**src/rtl/cmp_cal_pkg.sv**
```systemverilog
// Shared types and constants for the comparator trim calibration slice.
package cmp_cal_pkg;

    typedef enum logic [2:0] {
        ST_IDLE,
        ST_APPLY,
        ST_SETTLE,
        ST_MEAS,
        ST_WAIT,
        ST_EVAL,
        ST_FINAL
    } cal_state_t;

    localparam int TRIM_W = 4;

    // Signed trim: one sign bit on top of the TRIM_W-bit magnitude.
    typedef logic signed [TRIM_W:0] trim_t;

    function automatic longint unsigned mid_code(input int bits);
        return 64'd1 << (bits - 1);
    endfunction

endpackage

```
**src/rtl/cmp_trim_sweep_ctrl_if.sv**
```systemverilog
// Handshake between the trim sweep controller and the SAR offset-measurement engine.
interface cmp_trim_sweep_ctrl_if #(
    parameter int BITS = 16
) ();

    logic            meas_start;
    logic            meas_done;
    logic [BITS-1:0] meas_code;

    modport master (
        output meas_start,
        input  meas_done,
        input  meas_code
    );

    modport slave (
        input  meas_start,
        output meas_done,
        output meas_code
    );

endinterface

```
**src/rtl/cmp_trim_map.sv**
```systemverilog
// Signed trim code to b_left/b_right magnitude mapper (one comparator).
module cmp_trim_map
    import cmp_cal_pkg::*;
(
    input  trim_t             trim,
    output logic [TRIM_W-1:0] b_left,
    output logic [TRIM_W-1:0] b_right
);

    // Positive trims drive the right leg, negative trims the left leg.
    always_comb begin
        b_left  = '0;
        b_right = '0;
        if (trim[TRIM_W]) begin
            b_left = TRIM_W'(-trim);
        end else if (trim != '0) begin
            b_right = TRIM_W'(trim);
        end
    end

endmodule

```
**src/rtl/cmp_trim_sweep_ctrl.sv**
```systemverilog
// Comparator trim sweep: measures every trim in -TRIM_MAX..+TRIM_MAX and applies the best.
// Optional WAIT watchdog enabled by defining MEAS_TIMEOUT_EN.
module cmp_trim_sweep_ctrl
    import cmp_cal_pkg::*;
#(
    parameter int BITS        = 16,
    parameter int TRIM_MAX    = 15,
    parameter int SETTLE_CYC  = 2,
    parameter int TIMEOUT_CYC = 4096
) (
    input  logic                  clk,
    input  logic                  rst_n,
    input  logic                  start,
    cmp_trim_sweep_ctrl_if.master sar,
    output logic [TRIM_W-1:0]     b_left,
    output logic [TRIM_W-1:0]     b_right,
    output logic                  busy,
    output logic                  done,
    output trim_t                 best_trim,
    output logic [BITS-1:0]       best_err,
    output logic                  timeout_err
);

    localparam logic [BITS-1:0] MID         = BITS'(mid_code(BITS));
    localparam trim_t           TRIM_HI     = trim_t'(TRIM_MAX);
    localparam trim_t           TRIM_LO     = trim_t'(-TRIM_MAX);
    localparam logic [7:0]      SETTLE_LOAD = 8'(SETTLE_CYC - 1);

    // An out-of-range configuration never leaves IDLE rather than sweeping garbage codes.
    localparam bit CFG_OK = (BITS >= 2) && (TRIM_MAX >= 1) && (TRIM_MAX <= 15) &&
                            (SETTLE_CYC >= 1) && (SETTLE_CYC <= 255) && (TIMEOUT_CYC >= 1);

    cal_state_t             state;
    cal_state_t             next_state;
    trim_t                  trim;
    logic [7:0]             settle_cnt;
    logic [BITS-1:0]        err_q;
    logic [BITS-1:0]        meas_err;
    logic signed [BITS:0]   diff;
    logic                   accept;
    logic                   abort;

    assign accept = (state == ST_IDLE) && start && CFG_OK;

    always_comb begin
        diff     = $signed({1'b0, sar.meas_code}) - $signed({1'b0, MID});
        meas_err = diff[BITS] ? BITS'(-diff) : BITS'(diff);
    end

`ifdef MEAS_TIMEOUT_EN
    localparam int WAIT_W = $clog2(TIMEOUT_CYC + 1);

    logic [WAIT_W-1:0] wait_cnt;
    logic              timeout_q;

    assign abort = (state == ST_WAIT) && !sar.meas_done &&
                   (wait_cnt == WAIT_W'(TIMEOUT_CYC - 1));

    // Counts WAIT cycles of the current measurement; sticky error cleared by the next sweep.
    always_ff @(posedge clk or negedge rst_n) begin
        if (!rst_n) begin
            wait_cnt  <= '0;
            timeout_q <= 1'b0;
        end else begin
            if (state == ST_MEAS) begin
                wait_cnt <= '0;
            end else if (state == ST_WAIT) begin
                wait_cnt <= wait_cnt + 1'b1;
            end
            if (accept) begin
                timeout_q <= 1'b0;
            end else if (abort) begin
                timeout_q <= 1'b1;
            end
        end
    end

    assign timeout_err = timeout_q;
`else
    assign abort       = 1'b0;
    assign timeout_err = 1'b0;
`endif

    always_ff @(posedge clk or negedge rst_n) begin
        if (!rst_n) begin
            state <= ST_IDLE;
        end else begin
            state <= next_state;
        end
    end

    always_comb begin
        next_state = state;
        case (state)
            ST_IDLE:   if (accept) next_state = ST_APPLY;
            ST_APPLY:  next_state = ST_SETTLE;
            ST_SETTLE: if (settle_cnt == 8'd0) next_state = ST_MEAS;
            ST_MEAS:   next_state = ST_WAIT;
            ST_WAIT: begin
                if (sar.meas_done) begin
                    next_state = ST_EVAL;
                end else if (abort) begin
                    next_state = ST_FINAL;
                end
            end
            ST_EVAL:   next_state = (trim == TRIM_HI) ? ST_FINAL : ST_APPLY;
            ST_FINAL:  next_state = ST_IDLE;
            default:   next_state = ST_IDLE;
        endcase
    end

    always_comb begin
        sar.meas_start = (state == ST_MEAS);
        done           = (state == ST_FINAL);
        busy           = (state == ST_APPLY) || (state == ST_SETTLE) || (state == ST_MEAS) ||
                         (state == ST_WAIT)  || (state == ST_EVAL);
    end

    // Strict less-than keeps the earlier (more negative) trim on ties.
    always_ff @(posedge clk or negedge rst_n) begin
        if (!rst_n) begin
            trim       <= '0;
            settle_cnt <= '0;
            err_q      <= '0;
            best_err   <= '1;
            best_trim  <= '0;
        end else begin
            case (state)
                ST_IDLE: begin
                    if (accept) begin
                        trim      <= TRIM_LO;
                        best_err  <= '1;
                        best_trim <= '0;
                    end
                end
                ST_APPLY: settle_cnt <= SETTLE_LOAD;
                ST_SETTLE: begin
                    if (settle_cnt != 8'd0) settle_cnt <= settle_cnt - 8'd1;
                end
                ST_WAIT: begin
                    if (sar.meas_done) begin
                        err_q <= meas_err;
                    end else if (abort) begin
                        trim      <= '0;
                        best_trim <= '0;
                        best_err  <= '1;
                    end
                end
                ST_EVAL: begin
                    if (err_q < best_err) begin
                        best_err  <= err_q;
                        best_trim <= trim;
                    end
                    if (trim != TRIM_HI) trim <= trim + trim_t'(1);
                end
                ST_FINAL: trim <= best_trim;
                default: ;
            endcase
        end
    end

    cmp_trim_map u_map (
        .trim    (trim),
        .b_left  (b_left),
        .b_right (b_right)
    );

endmodule

```
**src/flat_wrapper.sv**
```systemverilog
// flat-port wrapper written by rule: the top's interface ports become plain ports
module cmp_trim_sweep_ctrl_flat import cmp_cal_pkg::*;
#(
    parameter int BITS        = 16,
    parameter int TRIM_MAX    = 15,
    parameter int SETTLE_CYC  = 2,
    parameter int TIMEOUT_CYC = 4096
)
  (clk, rst_n, start, b_left, b_right, busy, done, best_trim, best_err, timeout_err, sar_meas_start, sar_meas_done, sar_meas_code);
  cmp_trim_sweep_ctrl_if #(.BITS(BITS)) sar_i ();
  input  logic clk;
  input  logic rst_n;
  input  logic start;
  output logic [TRIM_W-1:0] b_left;
  output logic [TRIM_W-1:0] b_right;
  output logic busy;
  output logic done;
  output trim_t best_trim;
  output logic [BITS-1:0] best_err;
  output logic timeout_err;
  output wire logic [$bits(sar_i.meas_start)-1:0] sar_meas_start;
  input wire logic [$bits(sar_i.meas_done)-1:0] sar_meas_done;
  input wire logic [$bits(sar_i.meas_code)-1:0] sar_meas_code;
  assign sar_meas_start = sar_i.meas_start;
  assign sar_i.meas_done = sar_meas_done;
  assign sar_i.meas_code = sar_meas_code;
  cmp_trim_sweep_ctrl #(.BITS(BITS), .TRIM_MAX(TRIM_MAX), .SETTLE_CYC(SETTLE_CYC), .TIMEOUT_CYC(TIMEOUT_CYC)) u_core (.clk(clk), .rst_n(rst_n), .start(start), .sar(sar_i), .b_left(b_left), .b_right(b_right), .busy(busy), .done(done), .best_trim(best_trim), .best_err(best_err), .timeout_err(timeout_err));
endmodule
```
**config.mk**
```make
export PLATFORM = asap7
export DESIGN_NAME = cmp_trim_sweep_ctrl_flat
export DESIGN_NICKNAME = d
export VERILOG_FILES = /design/src/rtl/cmp_cal_pkg.sv /design/src/rtl/cmp_trim_sweep_ctrl_if.sv /design/src/rtl/cmp_trim_map.sv /design/src/rtl/cmp_trim_sweep_ctrl.sv /design/src/flat_wrapper.sv
export SDC_FILE = /design/constraint.sdc
export NUM_CORES = 1
export LEC_CHECK = 0
export BUFFER_PORTS_ARGS = -buffer_cell BUFx2_ASAP7_75t_R
export CELL_PAD_IN_SITES_DETAIL_PLACEMENT = 0
export CELL_PAD_IN_SITES_GLOBAL_PLACEMENT = 1
export CORE_MARGIN = 1.2
export CORE_UTILIZATION = 38
export CORNER = TC
export CTS_CLUSTER_SIZE = 14
export DETAILED_ROUTE_END_ITERATION = 12
export GPL_TIMING_DRIVEN = 0
export PLACE_DENSITY = 0.83
export SLEW_MARGIN = 0
export SYNTH_ARGS = -nofsm -noshare
export SYNTH_HDL_FRONTEND = slang
export SYNTH_SLANG_ARGS = --single-unit
```
**constraint.sdc**
```tcl
# times in ps, capacitances in fF
create_clock -name clk -period 310 [get_ports clk]
set_input_delay 31 -clock clk [delete_from_list [all_inputs] [get_ports clk]]
set_output_delay 31 -clock clk [all_outputs]
set_load 10 [all_outputs]
```
==> results of run 1 <==
==> layout make-up <==
cell class                      instances  area, µm²
Buffer                                 20       1.81
Clock buffer                            5      0.510
Clock inverter                          3      0.321
Fill cell                             712       68.3
Inverter                               50       2.25
Multi-Input combinational cell        250       26.8
Sequential cell                        53       20.1
Tap cell                               84       2.45
Tie cell                               54       2.36
Timing Repair Buffer                   63       5.00
==> flip-flops by register name (all words and copies together) (netlist names) <==
name               cells
u_core.best_err       16
u_core.best_trim       5
u_core.err_q          16
u_core.settle_cnt      8
u_core.state           3
u_core.trim            5
==> kinds of logic after synthesis <==
kind of cell | synth area share [%]
xor gates and xnor gates | 7.35
AOI/OAI and AO/OA | 22.4
buffers and inverters | 7.26
DFF | 39.8
adders and majority gates | 0.521
and+or+nand+nor | 22.5
other | 0.174
==> what timing repair did <==
item	CTS	global route
endpoints found under the setup margin	22	23
hold buffers	1	0
pin swaps	0	9
resized for setup	4	14
setup buffers	6	5
hold endpoints to repair	1	0
==> worst max-delay path: stages (launching register included) <==
cell and delay, ps:
DFFASRHQNx1 68, XNOR2x2 39, OA211x2 36, OA211x2 41, OAI21x1 9, OA211x2 40
NAND3x2 17, BUFx6f 24, BUFx12f 19, AOI21x1 12
==> through the flow <==
stage	TNS [ps]	worst slack (ps)
after floorplan	-39.9	-4.13
after global placement	-304	-19.0
after detailed placement	-371	-21.4
after CTS	-147	-11.7
after global routing	-413	-24.1
final	-245	-16.6
==> worst min-delay path by stage <==
stage	end	slack, ps	cells past startpoint
2_1_floorplan	u_core.best_err[0]	4	0
3_3_place_gp	u_core.settle_cnt[7]	63	1
3_5_place_dp	u_core.settle_cnt[3]	64	1
4_1_cts	u_core.err_q[13]	9	4
5_1_grt	u_core.err_q[0]	8	3
6_report	u_core.err_q[13]	10	4
==> layout by cell type, fill, tap and decap left out, types with 14 or more instances in the layout <==
master	netlist	routed
OR3x1	14	14
INVx1	50	46
XNOR2x2	14	14
NOR2x1	30	30
AO21x1	21	21
AOI21x1	21	21
OA21x2	31	31
DFFASRHQNx1	53	53
BUFx3	1	16
AND4x1	24	24
BUFx2	19	61
NAND2x1	23	22
TIEHIx1	1	53
==> metal layers <==
metal  track usage (%)  vias to the layer above  share of wire, %
M6                   0                        0                 0
M1                   -                     1462                 -
M2                14.7                     2121                39
M4                2.00                       31               7.6
M5                1.79                        0               3.0
M3                13.4                      179                50
M7                   0                        -                 0
==> report_power, final <==
group          internal (µW)  leakage (µW)  switching, µW  total (µW)
clock network           36.1       0.00101           73.2         109
registers                331       0.00957           91.7         423
logic                    371        0.0372            533         904
total                    738        0.0477            698        1440
==> key figures, run 1 <==
Floorplanning
  – DIE AREA: 194 µm²
  – Rows: 42
  – DIE HEIGHT: 13.9 µm
  – Core ar.: 130 µm²
  – I/O pin cnt: 53
  – Starting Density: 38.8%
  – DIE WIDTH: 13.9 µm

Drt
  – Routed wire length on M3: 521 µm
  – Via count: 3793
  – Post-DR wirelength/cell: 1.79 µm
  – 1st-iter DRT viols: 68
  – DRC: 0
  – Vias per cell: 6.52
  – DRT Pass-1 Iters: 4
  – DRT M2 WL: 407 µm
  – Post-route ant nets: 0
  – DRT Wirelength: 1.04 mm
  – DR WL M4: 79 µm

Power
  – Peak VDD IR: 0.00522 V
  – PD cells: 23300 mW/mm²
  – Power Total: 1440 µW
  – Leak: 0.0477 µW

STA
  – Clock skew: 5.37 ps
  – Fin. Hold Viols: 0
  – Final hold slack: 10.4 ps
  – Final Setup Violations: 20
  – Minimum clock period: 327 ps
  – Tightest Pin Transition: 272 ps
  – RSZ-0062 raised after global routing: yes
  – Max Freq: 3.06 GHz
  – Period utilization: 105%
  – Worst Setup Slack, final: -16.6 ps
  – Final Max Slew Viols: 0
  – Worst rel slew slack: 14.9%

Worst setup path
  – Launch point of the worst path: u_core.err_q[14]
  – FF-to-FF End: u_core.best_err[1]
  – Worst path required time: 352 ps
  – R2R depth: 9
  – CP Max Fanout: 6
  – RR Startpoint: u_core.err_q[14]
  – Worst setup path end: u_core.best_err[1]
  – Startpoint types: flip-flop
  – Critical path arrival: 369 ps
  – Path type of the worst setup path: reg2reg
  – R2R Setup Slk: -17 ps
  – Critical path capture point type: flip-flop

Clock tree
  – Clock sinks: 53
  – Clk pin slew, worst setup/hold paths: 32 ps
  – Clock root buffer: BUFx4
  – Clock Path Buffers: 2
  – H-tree depth: 2
  – TritonCTS clock tree: done
  – Total CTS buffers: 5
  – Clock latency on the worst-skew pair: 61 ps

Yosys
  – Top-count cell post-synth: DFFASRHQNx1
  – Commonest cells in the synthesized netlist: DFFASRHQNx1, INVx1, OA21x2, NOR2x1, AND4x1
  – Seq cells post-synth: 53
  – Synthesized cell area: 50.4 µm²
  – Leading area contributor after synthesis: DFFASRHQNx1
  – Syn_area_per_cell: 0.134 µm²
  – Async S/R FF share, synth: 100%
  – Syn Inst Count: 375
  – YS warnings: 1
  – Largest cells by area after synthesis: DFFASRHQNx1, OA21x2, NOR2x1
  – Synth top area share: 39.8%
  – Prevailing post-synth register cell: DFFASRHQNx1
  – Post-synthesis sequential area ratio: 39.8%
  – Synth cell types: 32

Global routing
  – Largest net degree at the start of global routing: 54
  – All-layer global routing usage: 6.57%
  – Grt total ovfl: 0
  – Vias in the first global route: 3450
  – First-pass GRT wire length: 1.68 mm

Outcome
  – Status: finished, violations left
  – Violated checks: setup timing

Final layout
  – Finished Cell Area: 61.6 µm²
  – Final non-filler cell total: 582
  – N_diodes: 0
  – Fin util: 47.4%
  – Nets: 517
  – Area grow syn2layout: 22.1%
  – Share of cells above drive strength 1: 35.9%

Placement
  – Cell count after placement: 562
  – DP HPWL: 767 µm
  – Area post-placement: 59.0 µm²
  – # port buffers: 51
  – Gpl congestion: 0.558

Worst hold path
  – Worst hold start: sar_meas_code[13]
  – HP Class: in2reg

Run
  – Max Cap Viol: 0
Power figures use the tool's default switching activity.
==> run 2, diff against run 1 <==
PLACE_DENSITY = 0.68   (was 0.83)
==> run 2 against run 1 <==
  * The run still ends with setup timing unresolved
  * Global-route usage rose by 0.072 points
  * Die area did not move
  * Via count is 2.5% lower
  * Critical path type unchanged
  * Register-to-register slack better by 3 ps
  * Worst hold slack improved by 0.98 ps
  * Sequential share of layout area hardly changed
  * Clock power is 5% higher
  * Fmax rose by 1.1%
  * Power up 0.18%
  * Clock-buffer cell count rose by 1
  * Flip-flop and latch count is the same
  * Highest routed layer unchanged
  * Routed wire length down 0.77%
  * Critical endpoint is now u_core.best_err[11]
==> key figures, run 2 (synthesis gave the netlist of run 1 again) <==
Clock tree
  – Clock sinks: 53 (unchanged)
  – Clock root buffer: BUFx4 (unchanged)
  – TritonCTS clock tree: done (unchanged)
  – Total CTS buffers: 5 (unchanged)
  – Clk pin slew, worst setup/hold paths: 30 ps (was 32 ps)
  – Clock Path Buffers: 2 (unchanged)
  – Clock latency on the worst-skew pair: 60 ps (was 61 ps)
  – H-tree depth: 2 (unchanged)

Floorplanning
  – Rows: 42 (unchanged)
  – I/O pin cnt: 53 (unchanged)
  – Starting Density: 38.8% (unchanged)
  – DIE WIDTH: 13.9 µm (unchanged)
  – DIE HEIGHT: 13.9 µm (unchanged)
  – Core ar.: 130 µm² (unchanged)
  – DIE AREA: 194 µm² (unchanged)

Worst setup path
  – Path type of the worst setup path: reg2reg (unchanged)
  – Worst path required time: 366 ps (was 352 ps)
  – Startpoint types: flip-flop (unchanged)
  – Critical path capture point type: flip-flop (unchanged)
  – R2R Setup Slk: -13 ps (was -17 ps)
  – Critical path arrival: 379 ps (was 369 ps)
  – CP Max Fanout: 5 (was 6)

Final layout
  – Top flop regs: u_core.best_err: 16 flops, u_core.err_q: 16 flops, u_core.settle_cnt: 8 flops (unchanged)
  – Multi-input gate area: 26.8 µm² (about the same)
  – N_diodes: 0 (unchanged)
  – Final non-filler cell total: 581 (was 582)
  – Fillers: 730 (was 712)
  – Most frequent cells in the layout: BUFx2, DFFASRHQNx1, TIEHIx1, INVx1, OA21x2 (unchanged)
  – Finished Cell Area: 61.5 µm² (was 61.6 µm²)
  – Most common cell after layout, fill and taps aside: BUFx2 (unchanged)
  – Nets: 516 (was 517)
  – Share of cells above drive strength 1: 35.8% (was 35.9%)
  – Register area: 20.1 µm² (unchanged)
  – Area grow syn2layout: 22.1% (about the same)

Worst hold path
  – HP Class: in2reg (unchanged)

STA
  – Final Max Slew Viols: 0 (unchanged)
  – Clock skew: 3.91 ps (was 5.37 ps)
  – Worst Setup Slack, final: -13.1 ps (was -16.6 ps)
  – Tightest Pin Transition: 264 ps (was 272 ps)
  – RSZ-0062 raised after global routing: yes (unchanged)
  – Max Freq: 3.09 GHz (was 3.06 GHz)
  – Final Setup Violations: 20 (unchanged)
  – Minimum clock period: 323 ps (was 327 ps)
  – Worst rel slew slack: 17.5% (was 14.9%)
  – Period utilization: 104% (was 105%)
  – Fin. Hold Viols: 0 (unchanged)

Drt
  – Post-route ant nets: 0 (unchanged)
  – 1st-iter DRT viols: 89 (was 68)
  – DRT M2 WL: 442 µm (was 407 µm)
  – Vias per cell: 6.36 (was 6.52)
  – DR WL M4: 55 µm (was 79 µm)
  – DRT Wirelength: 1.03 mm (was 1.04 mm)
  – Routed wire length on M3: 501 µm (was 521 µm)
  – DRC: 0 (unchanged)
  – DRT Pass-1 Iters: 3 (was 4)
  – Top Metal Used: M5 (unchanged)
  – Via count: 3698 (was 3793)
  – Post-DR wirelength/cell: 1.77 µm (was 1.79 µm)

Global routing
  – Vias in the first global route: 3407 (was 3450)
  – First-pass GRT wire length: 1.69 mm (was 1.68 mm)
  – Largest net degree at the start of global routing: 54 (unchanged)
  – Grt total ovfl: 0 (unchanged)
  – All-layer global routing usage: 6.64% (was 6.57%)

Power
  – Peak VDD IR: 0.00578 V (was 0.00522 V)
  – Leak: 0.0473 µW (was 0.0477 µW)
  – PD cells: 23400 mW/mm² (was 23300 mW/mm²)

Run
  – Max Cap Viol: 0 (unchanged)

Placement
  – # port buffers: 51 (unchanged)
  – Area post-placement: 59.0 µm² (unchanged)
  – DP HPWL: 773 µm (was 767 µm)
  – Cell count after placement: 562 (unchanged)
  – Gpl congestion: 0.549 (was 0.558)

Outcome
  – Status: finished, violations left (unchanged)
  – Violated checks: setup timing (unchanged)
[run 2: cell types whose count changed in the layout (fill, tap and decap cells not counted), sizes merged]
cell  before  now
INV       53   52
[run 2: metal layers]
layer,GRT usage (%),vias to the layer above
M7,0,-
M6,0,0
M5,1.99,0
M4,1.49,29
M3,13.0,140
M2,15.9,2069
M1,-,1460
[run 2: per-stage QoR]
stage | power [µW] | hold slack (ps) | setup slack (ps) | TNS [ps] | utilization [%]
floorplan | 1160 | 4.33 | -4.13 | -39.9 | -
global placement | 1300 | 63.5 | -21.1 | -336 | 45.4
CTS | 1430 | 9.41 | -12.1 | -136 | 46.8
detailed placement | 1300 | 63.2 | -22.4 | -374 | 45.4
global route | 1500 | 8.39 | -21.1 | -332 | 47.4
finish | 1440 | 11.4 | -13.1 | -183 | 47.4
[run 2: path summary, 6_finish.rpt]
path                                            from              endpoint  depth (start not counted)
worst min-delay path               sar_meas_code[13]      u_core.err_q[13]                          4
min in group asynchronous                      rst_n        u_core.trim[0]                          1
worst max-delay path             u_core.best_err[14]   u_core.best_err[11]                          9
worst max register to register   u_core.best_err[14]   u_core.best_err[11]                          9
worst min register to register  u_core.settle_cnt[3]  u_core.settle_cnt[3]                          1
max in group asynchronous                      rst_n   u_core.best_err[14]                          1
[run 2: power breakdown]
| part | switching [µW] | leakage [µW] | internal (µW) | total (µW) |
|---|---|---|---|---|
| sequential | 92.2 | 0.00957 | 331 | 423 |
| clock | 69.2 | 0.00112 | 44.7 | 114 |
| combinational | 530 | 0.0366 | 372 | 901 |
| total | 691 | 0.0473 | 748 | 1440 |
[run 2: critical path, stage by stage (launching register included)]
cell and delay, ps:
DFFASRHQNx1 67, XNOR2x2 39, OA211x2 38, OA211x2 41, AND5x2 27, OAI21x1 15, BUFx3 28, BUFx6f 18
AND4x1 34, AOI21x1 11
[run 2: cell type report]
| class | count | area share (%) |
|---|---|---|
| Inverter | 50 | 3.62 |
| Multi-Input combinational cell | 250 | 43.6 |
| Clock buffer | 6 | 1.11 |
| Tie cell | 54 | 3.84 |
| Clock inverter | 2 | 0.355 |
| Timing Repair Buffer | 62 | 7.79 |
| Tap cell | 84 | 3.98 |
| Buffer | 20 | 3.06 |
| Sequential cell | 53 | 32.6 |
[run 2: what timing repair did]
action,in CTS,in global routing
setup buffers,6,3
hold buffers,1,0
pin swaps,0,7
hold endpoints to repair,1,0
gates cloned,0,1
setup endpoints to repair,22,24
gates resized for setup,8,12
==> run 3, diff against run 2 <==
CORE_UTILIZATION = 31   (was 38)
PLACE_DENSITY = 0.57   (was 0.68)
==> run 3 against run 2 <==
  * The flow still finishes with violations (setup timing)
  * First-iteration DRC count is 34% lower
  * Sequential power about the same
  * Fmax fell by 0.14%
  * Combinational power decreased by 0.8%
  * Power fell by 1.3%
  * Critical endpoint is now u_core.best_trim[3]
==> key figures, run 3 (synthesis gave the netlist of run 1 again) <==
Final layout
  – Most common cell after layout, fill and taps aside: BUFx2 (unchanged)
  – Fin util: 38.7% (was 47.4%)
  – Share of cells above drive strength 1: 35.0% (was 35.8%)
  – N_diodes: 0 (unchanged)
  – Area grow syn2layout: 21.0% (was 22.1%)
  – Top flop regs: u_core.best_err: 16 flops, u_core.err_q: 16 flops, u_core.settle_cnt: 8 flops (unchanged)
  – Final non-filler cell total: 586 (was 581)
  – Most frequent cells in the layout: BUFx2, DFFASRHQNx1, TIEHIx1, INVx1, OA21x2 (unchanged)
  – Finished Cell Area: 61.0 µm² (was 61.5 µm²)
  – Nets: 514 (was 516)

Clock tree
  – TritonCTS clock tree: done (unchanged)
  – Clock Path Buffers: 2 (unchanged)
  – Clock latency on the worst-skew pair: 60 ps (about the same)
  – Clock root buffer: BUFx4 (unchanged)
  – Clk pin slew, worst setup/hold paths: 28 ps (was 30 ps)
  – Clock sinks: 53 (unchanged)
  – H-tree depth: 2 (unchanged)
  – Total CTS buffers: 5 (unchanged)

Drt
  – DRT Pass-1 Iters: 3 (unchanged)
  – Post-route ant nets: 0 (unchanged)
  – DRC: 0 (unchanged)
  – Routed wire length on M3: 537 µm (was 501 µm)
  – DRT Wirelength: 1.09 mm (was 1.03 mm)
  – Post-DR wirelength/cell: 1.86 µm (was 1.77 µm)
  – DR WL M4: 73 µm (was 55 µm)
  – DRT M2 WL: 458 µm (was 442 µm)
  – Vias per cell: 6.18 (was 6.36)
  – Via count: 3620 (was 3698)
  – 1st-iter DRT viols: 59 (was 89)

Floorplanning
  – DIE AREA: 230 µm² (was 194 µm²)
  – DIE HEIGHT: 15.2 µm (was 13.9 µm)
  – Rows: 46 (was 42)
  – I/O pin cnt: 53 (unchanged)
  – Core ar.: 158 µm² (was 130 µm²)
  – Starting Density: 32.0% (was 38.8%)
  – DIE WIDTH: 15.2 µm (was 13.9 µm)

STA
  – Worst Setup Slack, final: -13.6 ps (was -13.1 ps)
  – Worst rel slew slack: 16.5% (was 17.5%)
  – Fin. Hold Viols: 0 (unchanged)
  – Clock skew: 3.89 ps (was 3.91 ps)
  – Final hold slack: 12.4 ps (was 11.4 ps)
  – Minimum clock period: 324 ps (was 323 ps)
  – Tightest Pin Transition: 267 ps (was 264 ps)
  – Final Setup Violations: 17 (was 20)
  – RSZ-0062 raised after global routing: yes (unchanged)
  – Period utilization: 104% (about the same)
  – Final Max Slew Viols: 0 (unchanged)
  – Max Freq: 3.09 GHz (about the same)

Power
  – Switching part of the total: 47.8% (was 48.0%)
  – Register share of total power: 29.6% (was 29.4%)
  – Peak VDD IR: 0.00321 V (was 0.00578 V)
  – Clock share of power: 7.5% (was 7.9%)
  – PD cells: 23300 mW/mm² (was 23400 mW/mm²)
  – Switch Pwr: 679 µW (was 691 µW)
  – P_int: 741 µW (was 748 µW)
  – Power Total: 1420 µW (was 1440 µW)
  – Leak: 0.0458 µW (was 0.0473 µW)
  – Gate power share: 62.9% (was 62.7%)

Worst setup path
  – Cell at the slowest stage of the critical path: DFFASRHQNx1 (unchanged)
  – Path type of the worst setup path: reg2reg (unchanged)
  – Startpoint types: flip-flop (unchanged)
  – Critical-path cell list: XNOR2x2, OA211x2, OA211x2, AND5x1, OAI21x1, NAND3x1, BUFx6f, AO21x1 (was XNOR2x2, OA211x2, OA211x2, AND5x2, OAI21x1, BUFx3, BUFx6f, AND4x1, AOI21x1)
  – Critical path capture point type: flip-flop (unchanged)
  – CP Max Fanout: 10 (was 5)
  – Most used cell, CP: OA211x2 (unchanged)
  – Critical path arrival: 367 ps (was 379 ps)
  – Worst path required time: 354 ps (was 366 ps)
  – Slowest Stage Delay on Critical Path: 67 ps (about the same)

Placement
  – DP HPWL: 798 µm (was 773 µm)
  – Gpl congestion: 0.532 (was 0.549)
  – Area post-placement: 59.2 µm² (was 59.0 µm²)
  – # port buffers: 51 (unchanged)
  – Cell count after placement: 570 (was 562)

Global routing
  – Vias in the first global route: 3626 (was 3407)
  – Grt total ovfl: 0 (unchanged)
  – Largest net degree at the start of global routing: 54 (unchanged)
  – First-pass GRT wire length: 1.75 mm (was 1.69 mm)
  – All-layer global routing usage: 5.92% (was 6.64%)

Worst hold path
  – HP Class: in2reg (unchanged)

Outcome
  – Violated checks: setup timing (unchanged)
  – Status: finished, violations left (unchanged)

Run
  – Max Cap Viol: 0 (unchanged)
run 3: cell count changes in the layout (fill, tap and decap cells not counted):
cell    change
BUFx6f      -4
INVx5       -1
AND5x1      +1
INVx6       -1
BUFx3       +1
OR3x1       +1
AND5x2      -1
OR3x2       -1
BUFx2       +2
run 3: repair_timing:
action | in CTS | in global routing
setup buffers | 8 | 0
pin swaps | 2 | 0
hold buffers | 1 | 0
resized for setup | 4 | 6
endpoints found under the hold margin | 1 | 0
setup endpoints to repair | 22 | 23
run 3: path summary, 6_finish.rpt:
path / cells after the start / slack, ps / start / end
setup / recovery: 8 / -14 / u_core.best_err[14] / u_core.best_trim[3]
hold / removal: 4 / 12 / sar_meas_code[13] / u_core.err_q[13]
setup reg to reg: 8 / -14 / u_core.best_err[14] / u_core.best_trim[3]
hold reg to reg: 1 / 62 / u_core.settle_cnt[3] / u_core.settle_cnt[3]
max in group asynchronous: 1 / 177 / rst_n / u_core.best_err[1]
min in group asynchronous: 1 / 23 / rst_n / u_core.settle_cnt[1]
run 3: cell type report:
class	count	area [µm²]
clock buffers	7	0.758
flip-flops and latches	53	20.1
multi-input cells	250	26.6
well taps	92	2.68
plain buffers	20	1.75
inverters	50	2.23
repair buffers	60	4.51
tie cells	54	2.36
fillers	869	96.6
run 3: metrics by stage:
step / setup slack [ps] / TNS, ps
floorplan: -4.13 / -39.9
global placement: -24.9 / -406
detailed placement: -26.4 / -430
CTS: -13.8 / -165
global route: -25.6 / -391
finish: -13.6 / -174
run 3: power by group through the flow:
stage / clock network (µW) / logic (µW) / registers, µW
after floorplan: 0 / 740 / 420
after global placement: 0 / 862 / 436
after detailed placement: 0 / 865 / 435
after CTS: 111 / 896 / 421
after global routing: 116 / 935 / 431
final: 106 / 894 / 421
run 3: worst max-delay path, delay by kind of cell, from the launching register on:
kind | cells | cell delay, ps
and+or+nand+nor | 2 | 72
buffers and inverters | 1 | 30
xor gates and xnor gates | 1 | 33
DFF | 1 | 67
AOI/OAI and AO/OA | 4 | 104
run 3: metal layers:
layer  part of all wire, %  global-route usage (%)  vias to the layer above
M2                      42                    12.9                     2028
M6                       0                       0                        0
M7                       0                       0                        -
M4                     6.7                    2.30                       26
M5                     1.8                    1.27                        0
M3                      49                    12.3                      111
M1                       -                       -                     1455
